This design was run with modified .lib files in place of the original ASAP7 PDK's. Gate delays, capacitances and power were changed (see the excerpt below), so these are not the results of the original ASAP7. The PDK's .lef, .gds and wire RC files are unchanged.

`config.mk`:
```
export PLATFORM = asap7
export DESIGN_NAME = conv_sequencer
export DESIGN_NICKNAME = d
export VERILOG_FILES = /design/src/rtl/conv_sequencer.sv
export SDC_FILE = /design/constraint.sdc
export NUM_CORES = 1
export LEC_CHECK = 0
export BUFFER_PORTS_ARGS = -buffer_cell BUFx4_ASAP7_75t_R
export CORE_ASPECT_RATIO = 0.6
export CORE_MARGIN = 3
export CORE_UTILIZATION = 52
export CORNER = TC
export DETAILED_ROUTE_END_ITERATION = 7
export GPL_ROUTABILITY_DRIVEN = 0
export PLACE_DENSITY = 0.78
export RECOVER_POWER = 50
export SYNTH_ARGS = -nofsm -noshare
export SYNTH_HDL_FRONTEND = slang
export SYNTH_SLANG_ARGS = --single-unit
export TC_NLDM_LIB_FILES = /design/modified/asap7sc7p5t_AO_RVT_TT_nldm_211120.lib /design/modified/asap7sc7p5t_INVBUF_RVT_TT_nldm_220122.lib /design/modified/asap7sc7p5t_OA_RVT_TT_nldm_211120.lib /design/modified/asap7sc7p5t_SIMPLE_RVT_TT_nldm_211120.lib /design/modified/asap7sc7p5t_SEQ_RVT_TT_nldm_220123.lib
```
`constraint.sdc`:
```
# times in ps, capacitances in fF
create_clock -name clk -period 290 [get_ports clk]
set_input_delay 29 -clock clk [delete_from_list [all_inputs] [get_ports clk]]
set_output_delay 29 -clock clk [all_outputs]
set_load 2 [all_outputs]
```
`src/rtl/conv_sequencer.sv`:
```
// conv_sequencer: one FSM that schedules load, P-lane MAC compute, output write and drain for a 1-D convolution frame.
// Optional build macro CONV_SEQ_OVERLAP_LOAD_EN lets the next frame's samples load while the current outputs drain.
module conv_sequencer #(
    parameter int LENX    = 8,
    parameter int LENF    = 4,
    parameter int P       = 2,
    parameter int ADDRX   = 3,
    parameter int ADDRF   = 2,
    parameter int MEM_LAT = 1
) (
    input  logic                   clk,
    input  logic                   reset,
    input  logic                   s_valid_x,
    output logic                   s_ready_x,
    output logic                   x_wr_en,
    output logic [ADDRX-1:0]       x_wr_addr,
    output logic [P*ADDRX-1:0]     x_rd_addr,
    output logic [ADDRF-1:0]       f_rd_addr,
    output logic                   acc_en,
    output logic                   acc_clr,
    output logic                   y_wr_en,
    output logic [ADDRX-1:0]       y_wr_addr,
    output logic [$clog2(P+1)-1:0] y_wr_lanes,
    output logic [ADDRX-1:0]       y_rd_addr,
    output logic                   m_valid_y,
    input  logic                   m_ready_y,
    output logic                   frame_done
);

    localparam int SIZE  = LENX - LENF + 1;
    localparam int LANEW = $clog2(P + 1);
    localparam int CW    = ADDRX + 1;
    localparam int WCW   = $clog2(MEM_LAT + 2);

    localparam logic [CW-1:0]    LENX_C = CW'(LENX);
    localparam logic [CW-1:0]    SIZE_C = CW'(SIZE);
    localparam logic [CW-1:0]    P_C    = CW'(P);
    localparam logic [ADDRF-1:0] K_LAST = ADDRF'(LENF - 1);
    localparam logic [WCW-1:0]   W_LAST = WCW'(MEM_LAT);
    localparam logic [ADDRX-1:0] Y_LAST = ADDRX'(SIZE - 1);

    typedef enum logic [2:0] {
        S_LOAD,
        S_ISSUE,
        S_WAIT,
        S_WRITE,
        S_RD,
        S_VALID
    } state_t;

    state_t             state_q, state_d;
    logic [CW-1:0]      load_cnt_q, load_cnt_d;
    logic [CW-1:0]      g_q, g_d;
    logic [ADDRF-1:0]   k_q, k_d;
    logic [WCW-1:0]     wait_q, wait_d;
    logic [ADDRX-1:0]   y_rd_q, y_rd_d;
    logic [MEM_LAT-1:0] issue_sr_q, issue_sr_d;
    logic [MEM_LAT-1:0] clr_sr_q, clr_sr_d;
    logic               s_ready_q, s_ready_d;
    logic [ADDRF-1:0]   f_rd_q, f_rd_d;
    logic [P*ADDRX-1:0] x_rd_q, x_rd_d;
    logic               y_wr_en_q, y_wr_en_d;
    logic [ADDRX-1:0]   y_wr_addr_q, y_wr_addr_d;
    logic [LANEW-1:0]   y_wr_lanes_q, y_wr_lanes_d;
    logic               m_valid_q, m_valid_d;

    logic accept;
    logic handshake;
    logic last_out;
    int   lane_sum;

    assign accept     = s_valid_x & s_ready_q;
    assign handshake  = m_valid_q & m_ready_y;
    assign last_out   = (y_rd_q == Y_LAST);

    assign s_ready_x  = s_ready_q;
    assign x_wr_en    = accept;
    assign x_wr_addr  = load_cnt_q[ADDRX-1:0];
    assign x_rd_addr  = x_rd_q;
    assign f_rd_addr  = f_rd_q;
    assign acc_en     = issue_sr_q[MEM_LAT-1];
    assign acc_clr    = clr_sr_q[MEM_LAT-1];
    assign y_wr_en    = y_wr_en_q;
    assign y_wr_addr  = y_wr_addr_q;
    assign y_wr_lanes = y_wr_lanes_q;
    assign y_rd_addr  = y_rd_q;
    assign m_valid_y  = m_valid_q;
    assign frame_done = handshake & last_out;

    // Next-state and counter schedule; the output registers below are derived from the next state.
    always_comb begin
        state_d    = state_q;
        load_cnt_d = accept ? load_cnt_q + CW'(1) : load_cnt_q;
        g_d        = g_q;
        k_d        = k_q;
        wait_d     = wait_q;
        y_rd_d     = y_rd_q;

        case (state_q)
            S_LOAD: begin
                if (accept && load_cnt_q == LENX_C - CW'(1)) begin
                    state_d    = S_ISSUE;
                    load_cnt_d = '0;
                    g_d        = '0;
                    k_d        = '0;
                end
            end
            S_ISSUE: begin
                if (k_q == K_LAST) begin
                    state_d = S_WAIT;
                    k_d     = '0;
                    wait_d  = '0;
                end else begin
                    k_d = k_q + ADDRF'(1);
                end
            end
            S_WAIT: begin
                if (wait_q == W_LAST) begin
                    state_d = S_WRITE;
                    wait_d  = '0;
                end else begin
                    wait_d = wait_q + WCW'(1);
                end
            end
            S_WRITE: begin
                if (g_q + P_C >= SIZE_C) begin
                    state_d = S_RD;
                    y_rd_d  = '0;
                end else begin
                    state_d = S_ISSUE;
                    g_d     = g_q + P_C;
                    k_d     = '0;
                end
            end
            S_RD: begin
                state_d = S_VALID;
            end
            S_VALID: begin
                if (handshake) begin
                    if (last_out) begin
                        g_d    = '0;
                        k_d    = '0;
                        y_rd_d = '0;
`ifdef CONV_SEQ_OVERLAP_LOAD_EN
                        // A fully preloaded next frame skips LOAD entirely.
                        if (load_cnt_d == LENX_C) begin
                            state_d    = S_ISSUE;
                            load_cnt_d = '0;
                        end else begin
                            state_d = S_LOAD;
                        end
`else
                        state_d    = S_LOAD;
                        load_cnt_d = '0;
`endif
                    end else begin
                        state_d = S_RD;
                        y_rd_d  = y_rd_q + ADDRX'(1);
                    end
                end
            end
            default: begin
                state_d = S_LOAD;
            end
        endcase
    end

    always_comb begin
        lane_sum   = 0;
        issue_sr_d = '0;
        clr_sr_d   = '0;
        x_rd_d     = '0;

`ifdef CONV_SEQ_OVERLAP_LOAD_EN
        s_ready_d = (state_d == S_LOAD) ||
                    ((state_d == S_RD || state_d == S_VALID) && load_cnt_d < LENX_C);
`else
        s_ready_d = (state_d == S_LOAD);
`endif

        // acc_en/acc_clr trail each issue cycle by exactly MEM_LAT cycles.
        issue_sr_d[0] = (state_q == S_ISSUE);
        clr_sr_d[0]   = (state_q == S_ISSUE) && (k_q == '0);
        for (int j = 1; j < MEM_LAT; j++) begin
            issue_sr_d[j] = issue_sr_q[j-1];
            clr_sr_d[j]   = clr_sr_q[j-1];
        end

        f_rd_d = (state_d == S_ISSUE) ? k_d : '0;
        for (int i = 0; i < P; i++) begin
            lane_sum = int'(g_d) + i + int'(k_d);
            if (lane_sum > LENX - 1) begin
                lane_sum = LENX - 1;
            end
            if (state_d == S_ISSUE) begin
                x_rd_d[i*ADDRX +: ADDRX] = ADDRX'(lane_sum);
            end
        end

        y_wr_en_d    = (state_d == S_WRITE);
        y_wr_addr_d  = (state_d == S_WRITE) ? g_d[ADDRX-1:0] : '0;
        y_wr_lanes_d = '0;
        if (state_d == S_WRITE) begin
            if (SIZE_C - g_d >= P_C) begin
                y_wr_lanes_d = LANEW'(P);
            end else begin
                y_wr_lanes_d = LANEW'(SIZE_C - g_d);
            end
        end

        m_valid_d = (state_d == S_VALID);
    end

    always_ff @(posedge clk) begin
        if (reset) begin
            state_q      <= S_LOAD;
            load_cnt_q   <= '0;
            g_q          <= '0;
            k_q          <= '0;
            wait_q       <= '0;
            y_rd_q       <= '0;
            issue_sr_q   <= '0;
            clr_sr_q     <= '0;
            s_ready_q    <= 1'b1;
            f_rd_q       <= '0;
            x_rd_q       <= '0;
            y_wr_en_q    <= 1'b0;
            y_wr_addr_q  <= '0;
            y_wr_lanes_q <= '0;
            m_valid_q    <= 1'b0;
        end else begin
            state_q      <= state_d;
            load_cnt_q   <= load_cnt_d;
            g_q          <= g_d;
            k_q          <= k_d;
            wait_q       <= wait_d;
            y_rd_q       <= y_rd_d;
            issue_sr_q   <= issue_sr_d;
            clr_sr_q     <= clr_sr_d;
            s_ready_q    <= s_ready_d;
            f_rd_q       <= f_rd_d;
            x_rd_q       <= x_rd_d;
            y_wr_en_q    <= y_wr_en_d;
            y_wr_addr_q  <= y_wr_addr_d;
            y_wr_lanes_q <= y_wr_lanes_d;
            m_valid_q    <= m_valid_d;
        end
    end

endmodule

```
`asap7_excerpts/config.mk`:
```
# From asap7/config.mk (excerpt)
# The design's config.mk overrides what is set with ?=.
export DONT_USE_CELLS          = *x1p*_ASAP7* *xp*_ASAP7*
export DONT_USE_CELLS          += SDF* ICG*
export PLACE_DENSITY ?= 0.60
export MIN_ROUTING_LAYER       ?= M2
export MIN_CLK_ROUTING_LAYER   ?= M4
export MAX_ROUTING_LAYER       ?= M7
```
`asap7_excerpts/tech.lef`:
```
# From asap7/lef/asap7_tech_1x_201209.lef (excerpt)
LAYER M1
  TYPE ROUTING ;
  DIRECTION VERTICAL ;
  PITCH 0.036 ;
  WIDTH 0.018 ;
END M1
LAYER M2
  TYPE ROUTING ;
  DIRECTION HORIZONTAL ;
  WIDTH 0.018 ;
  PITCH 0.045 0.036 ;
END M2
LAYER M3
  TYPE ROUTING ;
  DIRECTION VERTICAL ;
  PITCH 0.036 ;
  WIDTH 0.018 ;
END M3
LAYER M4
  TYPE ROUTING ;
  DIRECTION HORIZONTAL ;
  PITCH 0.048 ;
  WIDTH 0.024 ;
END M4
LAYER M5
  TYPE ROUTING ;
  DIRECTION VERTICAL ;
  PITCH 0.048 ;
  WIDTH 0.024 ;
END M5
LAYER M6
  TYPE ROUTING ;
  DIRECTION HORIZONTAL ;
  PITCH 0.064 ;
  WIDTH 0.032 ;
END M6
LAYER M7
  TYPE ROUTING ;
  DIRECTION VERTICAL ;
  PITCH 0.064 ;
  WIDTH 0.032 ;
  TYPE ROUTING ;
  DIRECTION VERTICAL ;
END M7
# From asap7/lef/asap7sc7p5t_28_R_1x_220121a.lef (excerpt)
SITE asap7sc7p5t
  CLASS CORE ;
  SIZE 0.054 BY 0.270 ;
END asap7sc7p5t
```
`asap7_excerpts/setRC.tcl`:
```
# From asap7/setRC.tcl (excerpt)
# Resistance in kohm and capacitance in fF, per um of wire. Final timing uses extracted values instead.
set_layer_rc -layer M2 -resistance 4.62311E-02 -capacitance 1.84542E-01
set_layer_rc -layer M3 -resistance 3.63251E-02 -capacitance 1.53955E-01
set_layer_rc -layer M4 -resistance 2.03083E-02 -capacitance 1.89434E-01
set_layer_rc -layer M5 -resistance 1.93005E-02 -capacitance 1.71593E-01
set_layer_rc -layer M6 -resistance 1.18619E-02 -capacitance 1.76146E-01
set_layer_rc -layer M7 -resistance 1.25311E-02 -capacitance 1.47030E-01
set_wire_rc -signal -resistance 3.23151E-02 -capacitance 1.73323E-01
set_wire_rc -clock -resistance 5.13971E-02 -capacitance 1.44549E-01
```
`asap7_excerpts/modified/cells.lib`:
```
/* modified .lib (not the original values) */
/* Excerpt of the modified library that the flow read. Cells: for some kinds of gate, the type with
   the most total area after synthesis of the first run. Some cells of the worst setup path after
   layout of the first run are included. Some of that path's arcs have their delay table, with only
   the index points near the path's slews and loads. Where several tables fit an arc's edges, the
   slowest sets its delay; tables that set no delay on this path are left out. The other tables are
   samples, cut to their first index points. Units and nominal conditions, the same in each file,
   are given once. Other cells, attributes and tables are omitted. */
/* /design/modified/asap7sc7p5t_AO_RVT_TT_nldm_211120.lib (modified) */
library (asap7sc7p5t_AO_RVT_TT_nldm_211120) {
  delay_model : table_lookup;
  capacitive_load_unit (1,ff);
  leakage_power_unit : "1pW";
  time_unit : "1ps";
  voltage_unit : "1V";
  input_threshold_pct_fall : 50;
  input_threshold_pct_rise : 50;
  nom_voltage : 0.7;
  output_threshold_pct_fall : 50;
  output_threshold_pct_rise : 50;
  slew_lower_threshold_pct_fall : 10;
  slew_lower_threshold_pct_rise : 10;
  slew_upper_threshold_pct_fall : 90;
  slew_upper_threshold_pct_rise : 90;
  lu_table_template (delay_template_7x7_x1) {
    variable_1 : input_net_transition;
    variable_2 : total_output_net_capacitance;
  }
  cell (AO21x1_ASAP7_75t_R) {
    area : 0.08748;
    leakage_power () {
      value : 75.2265;
    }
    pin (Y) {
      direction : output;
      function : "(A1 * A2) + (B)";
      max_capacitance : 46.08;
    }
    pin (A1) {
      direction : input;
      capacitance : 0.528224;
    }
    pin (A2) {
      direction : input;
      capacitance : 0.541519;
    }
    pin (B) {
      direction : input;
      capacitance : 0.5422;
    }
  }
  cell (AO32x1_ASAP7_75t_R) {
    area : 0.11664;
    pin (Y) {
      direction : output;
      function : "(A1 * A2 * A3) + (B1 * B2)";
      max_capacitance : 46.08;
      timing () {
        related_pin : "B1";
        timing_sense : positive_unate;
        timing_type : combinational;
        when : "(A1 * A2 * !A3 * B2)";
        cell_fall (delay_template_7x7_x1) {
          index_1 ("10, 20, 40");
          index_2 ("0.72, 1.44");
          values ( \
            "20.0916, 22.4909", \
            "22.0748, 24.4123", \
            "26.5131, 28.8412" \
          );
        }
      }
    }
    pin (A1) {
      direction : input;
      capacitance : 0.477279;
    }
    pin (A2) {
      direction : input;
      capacitance : 0.396028;
    }
    pin (A3) {
      direction : input;
      capacitance : 0.442061;
    }
    pin (B1) {
      direction : input;
      capacitance : 0.420898;
    }
    pin (B2) {
      direction : input;
      capacitance : 0.381076;
    }
  }
}
/* /design/modified/asap7sc7p5t_INVBUF_RVT_TT_nldm_220122.lib (modified) */
library (asap7sc7p5t_INVBUF_RVT_TT_nldm_211120) {
  lu_table_template (delay_template_7x7_x1) {
    variable_1 : input_net_transition;
    variable_2 : total_output_net_capacitance;
  }
  power_lut_template (power_template_7x7_x1) {
    variable_1 : input_transition_time;
    variable_2 : total_output_net_capacitance;
  }
  cell (BUFx2_ASAP7_75t_R) {
    area : 0.0729;
    leakage_power () {
      value : 64.1202;
    }
    pin (Y) {
      direction : output;
      function : "A";
      max_capacitance : 92.16;
      timing () {
        related_pin : "A";
        timing_sense : positive_unate;
        timing_type : combinational;
        cell_rise (delay_template_7x7_x1) {
          index_1 ("5, 10, 20");
          index_2 ("1.44, 2.88");
          values ( \
            "15.5966, 18.6502", \
            "17.2338, 20.2232", \
            "20.209, 23.2187" \
          );
        }
      }
    }
    pin (A) {
      direction : input;
      capacitance : 0.534279;
    }
  }
  cell (INVx1_ASAP7_75t_R) {
    area : 0.04374;
    leakage_power () {
      value : 24.0446;
    }
    pin (Y) {
      direction : output;
      function : "!A";
      max_capacitance : 46.08;
      timing () {
        related_pin : "A";
        timing_sense : negative_unate;
        timing_type : combinational;
        cell_rise (delay_template_7x7_x1) {
          index_1 ("5, 10, 20");
          index_2 ("0.72, 1.44, 2.88");
          values ( \
            "7.52879, 10.727, 16.9773", \
            "9.4823, 12.6613, 18.8711", \
            "12.6366, 16.6428, 23.0694" \
          );
        }
      }
      internal_power () {
        related_pin : "A";
        rise_power (power_template_7x7_x1) {
          index_1 ("5, 10, 20");
          index_2 ("0.72, 1.44, 2.88");
          values ( \
            "0.139812, 0.143471, 0.145942", \
            "0.133673, 0.137124, 0.138181", \
            "0.13152, 0.133701, 0.138038" \
          );
        }
      }
    }
    pin (A) {
      direction : input;
      capacitance : 0.545537;
    }
  }
}
/* /design/modified/asap7sc7p5t_OA_RVT_TT_nldm_211120.lib (modified) */
library (asap7sc7p5t_OA_RVT_TT_nldm_211120) {
  lu_table_template (delay_template_7x7_x1) {
    variable_1 : input_net_transition;
    variable_2 : total_output_net_capacitance;
  }
  cell (OA211x2_ASAP7_75t_R) {
    area : 0.11664;
    pin (Y) {
      direction : output;
      function : "(A1 * B * C) + (A2 * B * C)";
      max_capacitance : 92.16;
      timing () {
        related_pin : "B";
        timing_sense : positive_unate;
        timing_type : combinational;
        when : "(A1 * A2 * C)";
        cell_fall (delay_template_7x7_x1) {
          index_1 ("5, 10");
          index_2 ("1.44, 2.88");
          values ( \
            "31.581, 35.1892", \
            "33.1519, 36.7903" \
          );
        }
      }
      timing () {
        related_pin : "C";
        timing_sense : positive_unate;
        timing_type : combinational;
        when : "(A1 * A2 * B)";
        cell_fall (delay_template_7x7_x1) {
          index_1 ("20, 40, 80");
          index_2 ("1.44, 2.88, 5.76");
          values ( \
            "37.8936, 41.5603, 47.3295", \
            "44.7966, 48.4579, 54.2624", \
            "57.6822, 61.403, 67.2179" \
          );
        }
      }
    }
    pin (A1) {
      direction : input;
      capacitance : 0.507616;
    }
    pin (A2) {
      direction : input;
      capacitance : 0.537584;
    }
    pin (B) {
      direction : input;
      capacitance : 0.409564;
    }
    pin (C) {
      direction : input;
      capacitance : 0.420632;
    }
  }
  cell (OA21x2_ASAP7_75t_R) {
    area : 0.10206;
    leakage_power () {
      value : 172.487;
    }
    pin (Y) {
      direction : output;
      function : "(A1 * B) + (A2 * B)";
      max_capacitance : 92.16;
      timing () {
        related_pin : "B";
        timing_sense : positive_unate;
        timing_type : combinational;
        when : "(A1 * !A2)";
        cell_fall (delay_template_7x7_x1) {
          index_1 ("10, 20, 40");
          index_2 ("1.44, 2.88");
          values ( \
            "16.8391, 19.5255", \
            "20.0768, 22.7632", \
            "25.5551, 28.3436" \
          );
        }
      }
    }
    pin (A1) {
      direction : input;
      capacitance : 0.576871;
    }
    pin (A2) {
      direction : input;
      capacitance : 0.608287;
    }
    pin (B) {
      direction : input;
      capacitance : 0.59556;
    }
  }
}
/* /design/modified/asap7sc7p5t_SIMPLE_RVT_TT_nldm_211120.lib (modified) */
library (asap7sc7p5t_SIMPLE_RVT_TT_nldm_211120) {
  lu_table_template (delay_template_7x7_x1) {
    variable_1 : input_net_transition;
    variable_2 : total_output_net_capacitance;
  }
  power_lut_template (power_template_7x7_x1) {
    variable_1 : input_transition_time;
    variable_2 : total_output_net_capacitance;
  }
  cell (AND2x2_ASAP7_75t_R) {
    area : 0.08748;
    leakage_power () {
      value : 64.408;
    }
    pin (Y) {
      direction : output;
      function : "(A * B)";
      max_capacitance : 92.16;
      internal_power () {
        related_pin : "B";
        rise_power (power_template_7x7_x1) {
          index_1 ("5, 10");
          index_2 ("1.44, 2.88, 5.76");
          values ( \
            "0.194358, 0.203157, 0.212167", \
            "0.190604, 0.199306, 0.208522" \
          );
        }
      }
    }
    pin (A) {
      direction : input;
      capacitance : 0.376994;
    }
    pin (B) {
      direction : input;
      capacitance : 0.410531;
    }
  }
  cell (AND3x2_ASAP7_75t_R) {
    area : 0.10206;
    pin (Y) {
      direction : output;
      function : "(A * B * C)";
      max_capacitance : 92.16;
      timing () {
        related_pin : "A";
        timing_sense : positive_unate;
        timing_type : combinational;
        cell_fall (delay_template_7x7_x1) {
          index_1 ("20, 40, 80");
          index_2 ("1.44, 2.88");
          values ( \
            "19.3037, 21.8809", \
            "24.4711, 27.1112", \
            "31.3692, 34.2813" \
          );
        }
      }
    }
    pin (A) {
      direction : input;
      capacitance : 0.460557;
    }
    pin (B) {
      direction : input;
      capacitance : 0.429628;
    }
    pin (C) {
      direction : input;
      capacitance : 0.455609;
    }
  }
  cell (NAND2x1_ASAP7_75t_R) {
    area : 0.08748;
    leakage_power () {
      value : 46.5301;
    }
    pin (Y) {
      direction : output;
      function : "(!A) + (!B)";
      max_capacitance : 46.08;
      timing () {
        related_pin : "A";
        timing_sense : negative_unate;
        timing_type : combinational;
        cell_rise (delay_template_7x7_x1) {
          index_1 ("5, 10, 20");
          index_2 ("0.72, 1.44, 2.88");
          values ( \
            "9.6507, 12.4074, 17.7842", \
            "11.246, 14.0932, 19.4521", \
            "14.6482, 17.4417, 22.8669" \
          );
        }
      }
    }
    pin (A) {
      direction : input;
      capacitance : 0.950576;
    }
    pin (B) {
      direction : input;
      capacitance : 0.950718;
    }
  }
  cell (NOR2x1_ASAP7_75t_R) {
    area : 0.08748;
    leakage_power () {
      value : 42.6727;
    }
    pin (Y) {
      direction : output;
      function : "(!A * !B)";
      max_capacitance : 46.08;
      timing () {
        related_pin : "A";
        timing_sense : negative_unate;
        timing_type : combinational;
        cell_rise (delay_template_7x7_x1) {
          index_1 ("5, 10");
          index_2 ("0.72, 1.44");
          values ( \
            "10.0658, 13.1087", \
            "11.6966, 14.7635" \
          );
        }
      }
    }
    pin (A) {
      direction : input;
      capacitance : 0.710966;
    }
    pin (B) {
      direction : input;
      capacitance : 0.722198;
    }
  }
  cell (OR3x1_ASAP7_75t_R) {
    area : 0.08748;
    leakage_power () {
      value : 68.1627;
    }
    pin (Y) {
      direction : output;
      function : "(A) + (B) + (C)";
      max_capacitance : 46.08;
      timing () {
        related_pin : "A";
        timing_sense : positive_unate;
        timing_type : combinational;
        cell_fall (delay_template_7x7_x1) {
          index_1 ("10, 20");
          index_2 ("0.72, 1.44, 2.88");
          values ( \
            "35.0891, 39.7995, 47.556", \
            "38.8492, 43.5482, 51.2953" \
          );
        }
      }
    }
    pin (A) {
      direction : input;
      capacitance : 0.520528;
    }
    pin (B) {
      direction : input;
      capacitance : 0.486695;
    }
    pin (C) {
      direction : input;
      capacitance : 0.486946;
    }
  }
  cell (XNOR2x2_ASAP7_75t_R) {
    area : 0.16038;
    leakage_power () {
      value : 115.903;
    }
    pin (Y) {
      direction : output;
      function : "(A * B) + (!A * !B)";
      max_capacitance : 92.16;
      timing () {
        related_pin : "A";
        timing_sense : positive_unate;
        timing_type : combinational;
        when : "B";
        cell_rise (delay_template_7x7_x1) {
          index_1 ("5, 10, 20");
          index_2 ("1.44, 2.88");
          values ( \
            "17.4284, 20.3697", \
            "18.3473, 21.2882", \
            "20.1366, 23.0677" \
          );
        }
      }
    }
    pin (A) {
      direction : input;
      capacitance : 0.778124;
    }
    pin (B) {
      direction : input;
      capacitance : 0.752278;
    }
  }
}
/* /design/modified/asap7sc7p5t_SEQ_RVT_TT_nldm_220123.lib (modified) */
library (asap7sc7p5t_SEQ_RVT_TT_nldm_220123) {
  lu_table_template (delay_template_7x7) {
    variable_1 : input_net_transition;
    variable_2 : total_output_net_capacitance;
  }
  power_lut_template (passive_power_template_7x1) {
    variable_1 : input_transition_time;
  }
  cell (DFFHQNx1_ASAP7_75t_R) {
    area : 0.2916;
    leakage_power () {
      value : 117.166;
    }
    pin (QN) {
      direction : output;
      function : "IQN";
      max_capacitance : 46.08;
      timing () {
        related_pin : "CLK";
        timing_sense : non_unate;
        timing_type : rising_edge;
        cell_fall (delay_template_7x7) {
          index_1 ("20, 40");
          index_2 ("1.44, 2.88, 5.76");
          values ( \
            "72.8876, 83.7801, 100.063", \
            "80.2623, 91.1526, 107.438" \
          );
        }
      }
    }
    pin (CLK) {
      direction : input;
      capacitance : 0.465241;
      internal_power () {
        when : "(!D * !QN)";
        fall_power (passive_power_template_7x1) {
          index_1 ("5, 10, 20");
          values ( \
            "0.992738, 0.986801, 0.976595" \
          );
        }
      }
    }
    pin (D) {
      direction : input;
      capacitance : 0.547646;
    }
    ff (IQN,IQNN) {
      clocked_on : "CLK";
      next_state : "!D";
    }
  }
}
```
(results with the modified .lib)
* Word level (Yosys, flattened, before mapping)
Index checks and enable logic that the tools add are counted.
** Storage, ports and cells
- Register bits after elaboration :: 36
- Input bits :: 4
- Output and inout bits :: 26
** Cells by class
- Magnitude comparators :: 4
- Bitwise operators :: 5
- Equal/unequal tests :: 15
- Add/subtract/negate cells :: 9
- Reductions and logical operators :: 12
- Muxes and demuxes :: 33
** Operators with widths (count)
- $mux W3 :: 11
- $mux W4 :: 8
- $pmux W3 S6 :: 1
- $mux W2 :: 8
- $eq A3 B3 Y1 const B :: 4
- $pmux W4 S3 :: 1
- $eq A3 B2 Y1 const B :: 3
- $pmux W2 S4 :: 1
- $pmux W4 S2 :: 1
- $add A5 B2 Y6 :: 1
- $eq A3 B1 Y1 const B :: 2
- $gt A6 B3 Y1 const B :: 1
- $logic_not A3 Y1 :: 2
- $pmux W3 S2 :: 1
- $add A4 B1 Y5 const B :: 1
- $add A4 B2 Y5 :: 1
- $gt A5 B3 Y1 const B :: 1
- $add A2 B1 Y2 const B :: 2
- $add A4 B1 Y4 const B :: 1
- $add A4 B2 Y4 const B :: 1
- $eq A4 B3 Y1 const B :: 1
- $ge A4 B2 Y1 const B :: 1
- $ge A4 B3 Y1 const B :: 1
- $ne A2 B2 Y1 const B :: 2
- other kinds (15) :: 21

* Longest topological paths before layout
Gate-level depths: netlist of the first run.
- Word-level depth :: 8
- Mapped depth :: 10

* Least setup slack after synthesis of the first run
OpenSTA, ideal clock, no wires.
- Path kind :: register -> register
- Start :: register g_q[3]
- End :: register x_rd_q[1], in the netlist x_rd_addr[1]
- Data required time :: 283.5 ps
- Cell stages (with the launch flop) :: 10
- Data arrival time :: 321.4 ps
- Buffers on the path :: 2
- Slack :: -37.9 ps
- Library setup time :: 6.5 ps
- Cells stage by stage :: DFFHQNx1 OA211x2 OR3x1 OR3x1 AND3x2 OA211x2 BUFx6f OA21x2 AO32x1 BUFx3
** On the way
- Word-level cells in the longest chain between the ends :: 7
** RTL lines
- start: declaration :: line 53 : logic [CW-1:0] g_q, g_d;
- start signal: assignment :: line 234 : g_q <= g_d;
- $add A4 B2 Y4 :: line 126, 131
- $ge A4 B3 Y1 :: line 126 : if (g_q + P_C >= SIZE_C) begin
- $mux W2, or another cell as far along :: line 126
- $pmux W2 S4, or another cell as far along :: line 99 : case (state_q)
- $add A4 B2 Y5 or $eq A3 B1 Y1 (tied branches) :: line 191, 195
- $gt A5 B3 Y1 or $not A1 Y1 (tied branches)
- $mux W3 or $reduce_or A2 Y1 (tied branches)
- end signal: assignment :: line 242 : x_rd_q <= x_rd_d;
- end: declaration :: line 61 : logic [P*ADDRX-1:0] x_rd_q, x_rd_d;
Several ways; a longest one is shown, not always the timed one.
A chain may end at the register's enable or synchronous reset.

* Final worst setup path of the first run
- Start :: register g_q[2]
- End :: register x_rd_q[1], in the netlist x_rd_addr[1]
Same word-level chain as after synthesis.

* Use of the excerpt's cells after synthesis of the first run
** Instances and area
- DFFHQNx1 :: count 36, total area 10.498 um^2
- AND2x2 :: count 17, total area 1.487 um^2
- INVx1 :: count 31, total area 1.356 um^2
- NOR2x1 :: count 15, total area 1.312 um^2
- AO21x1 :: count 14, total area 1.225 um^2
- OR3x1 :: count 12, total area 1.050 um^2
- OA21x2 :: count 10, total area 1.021 um^2
- NAND2x1 :: count 8, total area 0.700 um^2
- OA211x2 :: count 5, total area 0.583 um^2
- BUFx2 :: count 7, total area 0.510 um^2
- XNOR2x2 :: count 3, total area 0.481 um^2
- AO32x1 :: count 3, total area 0.350 um^2
- AND3x2 :: count 1, total area 0.102 um^2
- other types (21) :: count 55, total area 6.240 um^2
- all cells :: count 217, total area 26.915 um^2

* Cell delays on the worst setup path of the routed design of the first run
With extracted wires. A load is pins plus wire; the timer also models wire resistance, so a delay can differ from the table's value at that load.
** Start of the path
- Path kind :: register -> register
- Clock arrival at the launching flip-flop :: 47.4 ps
** Arcs
- DFFHQNx1 :: pins CLK->QN, transitions rise->fall, input wire delay 0.0 ps, slew at the input 29.6 ps, fanout 3, load capacitance 2.27 fF, arc delay 82.7 ps
- OA211x2 :: pins C->Y, transitions fall->fall, input wire delay 0.1 ps, slew at the input 41.1 ps, fanout 3, load capacitance 1.80 fF, arc delay 46.0 ps
- OR3x1 :: pins A->Y, transitions fall->fall, input wire delay 0.2 ps, slew at the input 15.1 ps, fanout 2, load capacitance 1.48 fF, arc delay 41.9 ps
- OR3x1 :: pins B->Y, transitions fall->fall, input wire delay 0.2 ps, slew at the input 22.9 ps, fanout 2, load capacitance 1.29 fF, arc delay 45.1 ps
- AND3x2 :: pins A->Y, transitions fall->fall, input wire delay 0.1 ps, slew at the input 20.8 ps, fanout 2, load capacitance 1.66 fF, arc delay 19.8 ps
- OA211x2 :: pins B->Y, transitions fall->fall, input wire delay 0.2 ps, slew at the input 8.9 ps, fanout 2, load capacitance 2.10 fF, arc delay 34.4 ps
- OA21x2 :: pins B->Y, transitions fall->fall, input wire delay 0.2 ps, slew at the input 16.1 ps, fanout 2, load capacitance 1.51 fF, arc delay 18.9 ps
- AO32x1 :: pins B1->Y, transitions fall->fall, input wire delay 0.2 ps, slew at the input 10.7 ps, fanout 1, load capacitance 0.64 fF, arc delay 20.0 ps
** At the end point
- Data arrival time :: 357.4 ps
- Data required time :: 339.0 ps
- Slack :: -18.3 ps

(results with the modified .lib)
==> results of run 1 <==
-- flip-flops by register name, indices dropped and copies added, names as in the netlist, 2 cells and up --
signal / cells
y_rd_addr: 3
k_q: 2
x_rd_addr: 6
f_rd_addr: 2
g_q: 4
y_wr_lanes: 2
y_wr_addr: 3
wait_q: 2
state_q: 3
load_cnt_q: 4
-- Yosys cell counts, types with 3 or more instances --
master / count / area, µm²
DFFHQNx1: 36 / 10.5
INVx1: 31 / 1.36
AND2x2: 17 / 1.49
AND3x1: 16 / 1.40
NOR2x1: 15 / 1.31
AO21x1: 14 / 1.22
OR3x1: 12 / 1.05
OA21x2: 10 / 1.02
NAND2x1: 8 / 0.700
AOI21x1: 7 / 0.816
BUFx2: 7 / 0.510
OA211x2: 5 / 0.583
OR2x2: 5 / 0.437
AO32x1: 3 / 0.350
BUFx3: 3 / 0.262
INVx2: 3 / 0.175
XNOR2x2: 3 / 0.481
-- power by group through the flow --
| stage | logic [W] | registers [W] | clock network [W] |
|---|---|---|---|
| after floorplan | 0.00000802 | 0.000266 | 0 |
| after global placement | 0.0000132 | 0.000266 | 0 |
| after detailed placement | 0.0000132 | 0.000266 | 0 |
| after CTS | 0.0000136 | 0.000254 | 0.0000963 |
| after global routing | 0.0000140 | 0.000254 | 0.000101 |
| final | 0.0000133 | 0.000254 | 0.0000956 |
-- layer usage --
metal  up-vias  part of all wire (%)
M7           -                     0
M4          22                    13
M1         851                     -
M2        1090                    43
M3         138                    41
M6           0                     0
M5           0                   3.1
-- cell families after synthesis --
logic type | synth area share [%]
compound gates | 21.1
xor+xnor | 2.98
buf+inv | 9.91
flops | 39.0
simple gates | 27.0
-- final cells by class --
| cell class | count | area, µm² | share of cell area (%) |
|---|---|---|---|
| Timing Repair Buffer | 73 | 6.82 | 19.5 |
| Tap cell | 38 | 1.11 | 3.17 |
| Sequential cell | 36 | 10.5 | 30.0 |
| Clock inverter | 1 | 0.0875 | 0.250 |
| Inverter | 35 | 1.68 | 4.80 |
| Clock buffer | 7 | 0.598 | 1.71 |
| Multi-Input combinational cell | 134 | 14.2 | 40.5 |
-- through the flow --
step           util [%]  total power, W  hold slack (ps)
6_report           73.8        0.000363             4.23
4_1_cts            73.3        0.000364             3.09
3_3_place_gp       70.2        0.000279             51.4
3_5_place_dp       70.2        0.000279             51.3
5_1_grt            73.8        0.000370             1.70
2_1_floorplan         -        0.000274             40.0
-- tightest hold or removal path: stages --
cell	delay (ps)
BUFx4	21
AO21x1	13
AND3x1	13
-- timing repair --
item / in CTS / in global routing
pin swaps: 10 / 7
hold buffers: 1 / 0
setup buffers: 5 / 3
cloned: 0 / 0
hold endpoints to repair: 7 / 0
gates resized for setup: 3 / 1
setup endpoints to repair: 9 / 11
-- how the worst max path moves through the flow --
stage | startpoint | end | slack (ps) | cells after the start
after detailed placement | g_q[1]$_SDFF_PP0_ | x_rd_addr[1]$_SDFF_PP0_ | -14 | 7
after global placement | g_q[1]$_SDFF_PP0_ | x_rd_addr[1]$_SDFF_PP0_ | -15 | 7
after CTS | g_q[3]$_SDFF_PP0_ | x_rd_addr[1]$_SDFF_PP0_ | -16 | 7
final | g_q[2]$_SDFF_PP0_ | x_rd_addr[1]$_SDFF_PP0_ | -18 | 7
after floorplan | g_q[2]$_SDFF_PP0_ | x_rd_addr[1]$_SDFF_PP0_ | -34 | 9
after global routing | g_q[2]$_SDFF_PP0_ | x_rd_addr[1]$_SDFF_PP0_ | -23 | 7
==> impl_metrics.json, run 1 <==
{
  "fin_area_um2": 35.0,
  "critPathSlowestCell": "DFFHQNx1",
  "ys_types": 34,
  "vias_per_cell": 6.48,
  "grt_max_degree": 12,
  "clkLatencyLatePin_ps": 49,
  "p_leak_nw": 22.5,
  "final_common_cell": "BUFx3",
  "power.switching_w": 0.0000551,
  "dp_hpwl_um": 458,
  "grt.busiest_layer": "M2",
  "crit_chain": "OA211x2 > OR3x1 > OR3x1 > AND3x2 > OA211x2 > OA21x2 > AO32x1",
  "m4_length_um": 74,
  "clkPwrFrac_pct": 26.3,
  "synth_area_um2": 26.9,
  "async_flop_share_pct": 0,
  "ys_warn_count": 1,
  "internal_power_w": 0.000308,
  "placedCellCount": 307,
  "min_from": "s_valid_x",
  "vias": 2101,
  "reg2reg_depth": 7,
  "power_density_nw_per_um2": 10400,
  "maxCapViolations": 0,
  "drc": 0,
  "tightest_slew_ps": 73.4,
  "initial_core_util_pct": 56.8,
  "clkTransAtPathRegs_ps": 30,
  "m4_usage_pct": 1.92,
  "ys.flop_type": "DFFHQNx1",
  "drt_iter0_drc": 60,
  "dr.pass1.iters": 4,
  "outcome": "finished with violations",
  "drive_above_1_share_pct": 47.6,
  "syn2layout_area_growth_pct": 29.9,
  "path_buf_inv": 0,
  "final_cell_mix": "BUFx3, DFFHQNx1, BUFx4, INVx1, AND3x1",
  "layout.nets": 289,
  "crit_type": "reg2reg",
  "start_kind": "flip-flop",
  "port_buffers": 29,
  "setup_viol": 8,
  "first_global_vias": 1813,
  "finalCriticalPeriod_ps": 308,
  "setup_tns_ps": -124,
  "nFillCells": 243,
  "fin_skew_ps": 4.64,
  "m2_usage_pct": 10.1,
  "wirelength_um": 579,
  "cp.arrival_ps": 357,
  "holdPathEnd": "load_cnt_q[0]$_SDFF_PP0_",
  "synthCells": 217,
  "num_rows": 19,
  "path_delay_family": "compound AO/OA/AOI/OAI gates",
  "required_ps": 339,
  "grt-ovfl-total": 0,
  "slowest_delay_ps": 83,
  "clkSinkCount": 36,
  "violations": "setup timing",
  "wl_m3_um": 235,
  "core_um2": 47.4,
  "antenna_cells": 0,
  "fmax_mhz": 3240,
  "cp-end-kind": "flip-flop",
  "cts.path.max_buffers": 2,
  "ir_drop_v": 0.00439,
  "track_usage_pct": 4.00,
  "cts-root-buf": "BUFx2",
  "syn_avg_cell_area_um2": 0.124,
  "slew_headroom_pct": 77.1,
  "setup_ws_ps": -18.3,
  "timing.rr.end": "x_rd_addr[1]$_SDFF_PP0_",
  "ys_ff_latch": 36,
  "htreeDepth": 2,
  "cts_tree": "built",
  "whs_path_depth": 3,
  "ant_nets": 0,
  "ys_seq_area_share_pct": 39.0,
  "grt_setup_unrepaired": "yes",
  "combPwrFrac_pct": 3.7,
  "grt_pass1_wl_um": 908,
  "instances_no_fill": 324,
  "fin_crit_sh_pct": 106,
  "cts_buffers": 5,
  "m3_usage_pct": 6.55,
  "dieWidth_um": 15.3,
  "ioPinCount": 30,
  "dp_slack_ps": -14.2,
  "r2r-start": "g_q[2]$_SDFF_PP0_",
  "drv_slew": 0,
  "die-area_um2": 177,
  "post_drt_wl_per_cell_um": 1.79,
  "switching_share_pct": 15.2,
  "path_max_fanout": 3,
  "fp.dieH_um": 11.6,
  "hold_violations": 0,
  "pwr-share-seq_pct": 70.0,
  "placed_cell_area_um2": 33.3,
  "syn_nets": 221,
  "drt-m2-wl_um": 250,
  "min_path_type": "in2reg",
  "ff2ff_setup_slack_ps": -18
}
Note: power is estimated with default switching activity, not from simulation.
==> run 2, diff against run 1 <==
--- a/config.mk
+++ b/config.mk
@@ -14,6 +14,7 @@
 export GPL_ROUTABILITY_DRIVEN = 0
 export PLACE_DENSITY = 0.78
 export RECOVER_POWER = 50
+export SETUP_SLACK_MARGIN = 30.0
 export SYNTH_ARGS = -nofsm -noshare
 export SYNTH_HDL_FRONTEND = slang
 export SYNTH_SLANG_ARGS = --single-unit
(results with the modified .lib)
==> run 2 against run 1 <==
The run still ends with setup timing unresolved. Non-clock buffer count rose by 10. Utilization rose by 2.9 points. Final cell count grew 2.8%. Worst hold slack better by 2.1 ps. Flip-flop and latch count stayed put. Total power fell by 4.0%. Die area unchanged. Design area is 3.9% higher. Via count up 0.81%.
==> impl_metrics.json, run 2 (synthesis results as in run 1) <==
{
  "outcome": "finished with violations",
  "htreeDepth": 2,
  "path_max_fanout": 6,
  "clkSinkCount": 36,
  "min_path_type": "in2reg",
  "grt_max_degree": 12,
  "largest_reg_flops": 6,
  "grt_setup_unrepaired": "yes",
  "ant_nets": 0,
  "drv_slew": 0,
  "core_um2": 47.4,
  "drive_above_1_share_pct": 49.8,
  "start_kind": "flip-flop",
  "clkTransAtPathRegs_ps": 28,
  "clkLatencyLatePin_ps": 47,
  "fp.dieH_um": 11.6,
  "final_cell_mix": "BUFx3, DFFHQNx1, INVx1, BUFx4",
  "power_density_nw_per_um2": 9600,
  "r2r-start": "state_q[1]$_SDFF_PP0_",
  "wl_m3_um": 250,
  "nFillCells": 247,
  "ff2ff_setup_slack_ps": -19,
  "tightest_slew_ps": 80.4,
  "cp-end-kind": "flip-flop",
  "syn2layout_area_growth_pct": 34.9,
  "finalCriticalPeriod_ps": 309,
  "total_power_w": 0.000349,
  "layout.nets": 299,
  "m4_length_um": 74,
  "dp_hpwl_um": 463,
  "drc": 0,
  "fmax_mhz": 3230,
  "crit_type": "reg2reg",
  "fin_skew_ps": 3.61,
  "holdPathEnd": "load_cnt_q[0]$_SDFF_PP0_",
  "cts.path.max_buffers": 2,
  "grt_pass1_wl_um": 924,
  "drt_iter0_drc": 35,
  "setup_viol": 8,
  "num_rows": 19,
  "vias_per_cell": 6.36,
  "initial_core_util_pct": 56.8,
  "die-area_um2": 177,
  "violations": "setup timing",
  "p_leak_nw": 24.0,
  "dr.pass1.iters": 4,
  "cp.arrival_ps": 357,
  "setup_tns_ps": -121,
  "antenna_cells": 0,
  "setup_ws_ps": -19.5,
  "final_util_pct": 76.7,
  "post_drt_wl_per_cell_um": 1.79,
  "reg2reg_depth": 8,
  "drt-m2-wl_um": 250,
  "maxCapViolations": 0,
  "slew_headroom_pct": 74.9,
  "first_global_vias": 1895,
  "port_buffers": 29,
  "cts_buffers": 5,
  "final_common_cell": "BUFx3",
  "ioPinCount": 30,
  "cts_tree": "built",
  "ir_drop_v": 0.00420,
  "grt-ovfl-total": 0,
  "whs_path_depth": 3,
  "hold_violations": 0,
  "fin_crit_sh_pct": 107,
  "required_ps": 337,
  "wirelength_um": 597,
  "cts-root-buf": "BUFx2",
  "min_from": "s_valid_x",
  "dieWidth_um": 15.3,
  "timing.rr.end": "x_rd_addr[3]$_SDFF_PP0_",
  "vias": 2118,
  "track_usage_pct": 4.08
}
-- run 2: changes by cell type in the layout (fill, tap and decap cells not counted), sizes merged --
cell | previous run | this run
BUF | 80 | 89
-- run 2: critical path, stage by stage, from the launching register on --
cell and delay, ps:
DFFHQNx1 69, BUFx3 26, AND3x1 26, INVx1 18, NOR2x1 18, OR3x1 54, AND3x1 28, OR4x1 50
AND2x2 19
-- run 2: how the worst max path moves through the flow --
stage | from | to | slack (ps)
after floorplan | g_q[2]$_SDFF_PP0_ | x_rd_addr[1]$_SDFF_PP0_ | -34
after global placement | g_q[1]$_SDFF_PP0_ | x_rd_addr[3]$_SDFF_PP0_ | -9
after detailed placement | g_q[2]$_SDFF_PP0_ | x_rd_addr[3]$_SDFF_PP0_ | -13
after CTS | g_q[3]$_SDFF_PP0_ | x_rd_addr[3]$_SDFF_PP0_ | -15
after global routing | g_q[2]$_SDFF_PP0_ | x_rd_addr[3]$_SDFF_PP0_ | -24
final | state_q[1]$_SDFF_PP0_ | x_rd_addr[3]$_SDFF_PP0_ | -19
-- run 2: area by class of cell --
type | count | area [µm²] | area share [%]
clock buffer | 6 | 0.437 | 1.20
sequential | 36 | 10.5 | 28.9
tap | 38 | 1.11 | 3.05
clock inverter | 1 | 0.0729 | 0.201
timing repair buffer | 83 | 8.02 | 22.1
inverter | 35 | 1.66 | 4.58
multi-input combinational | 134 | 14.5 | 40.0
-- run 2: through the flow --
stage	setup WS [ps]	hold slack, ps	std cells	instance area (µm²)
final	-19.5	6.36	333	36.3
after global routing	-24.3	2.89	333	36.3
after CTS	-14.7	5.44	327	35.6
after detailed placement	-13.0	51.2	308	33.4
after global placement	-9.12	51.0	308	33.4
after floorplan	-33.9	40.0	217	27.2
-- run 2: metal layers --
layer	vias to the layer above	global-route usage [%]	share of wire, %
M1	871	-	-
M2	1095	10.0	42
M3	129	6.65	42
M4	23	2.10	12
M5	0	1.29	3.5
M6	0	0	0
M7	-	0	0
-- run 2: what timing repair did --
item                                   4_1_cts  5_1_grt
setup buffers                               11        6
setup endpoints to repair                   14       18
endpoints found under the hold margin        4        0
resized for setup                           11        6
pin swaps                                   18       14
hold buffers                                 1        0
-- run 2: power by group --
part	total [W]	switching, W	leakage (nW)	internal [W]
sequential	0.000254	0.000000484	4.02	0.000254
clock	0.0000789	0.0000463	0.228	0.0000326
combinational	0.0000154	0.00000550	19.7	0.00000990
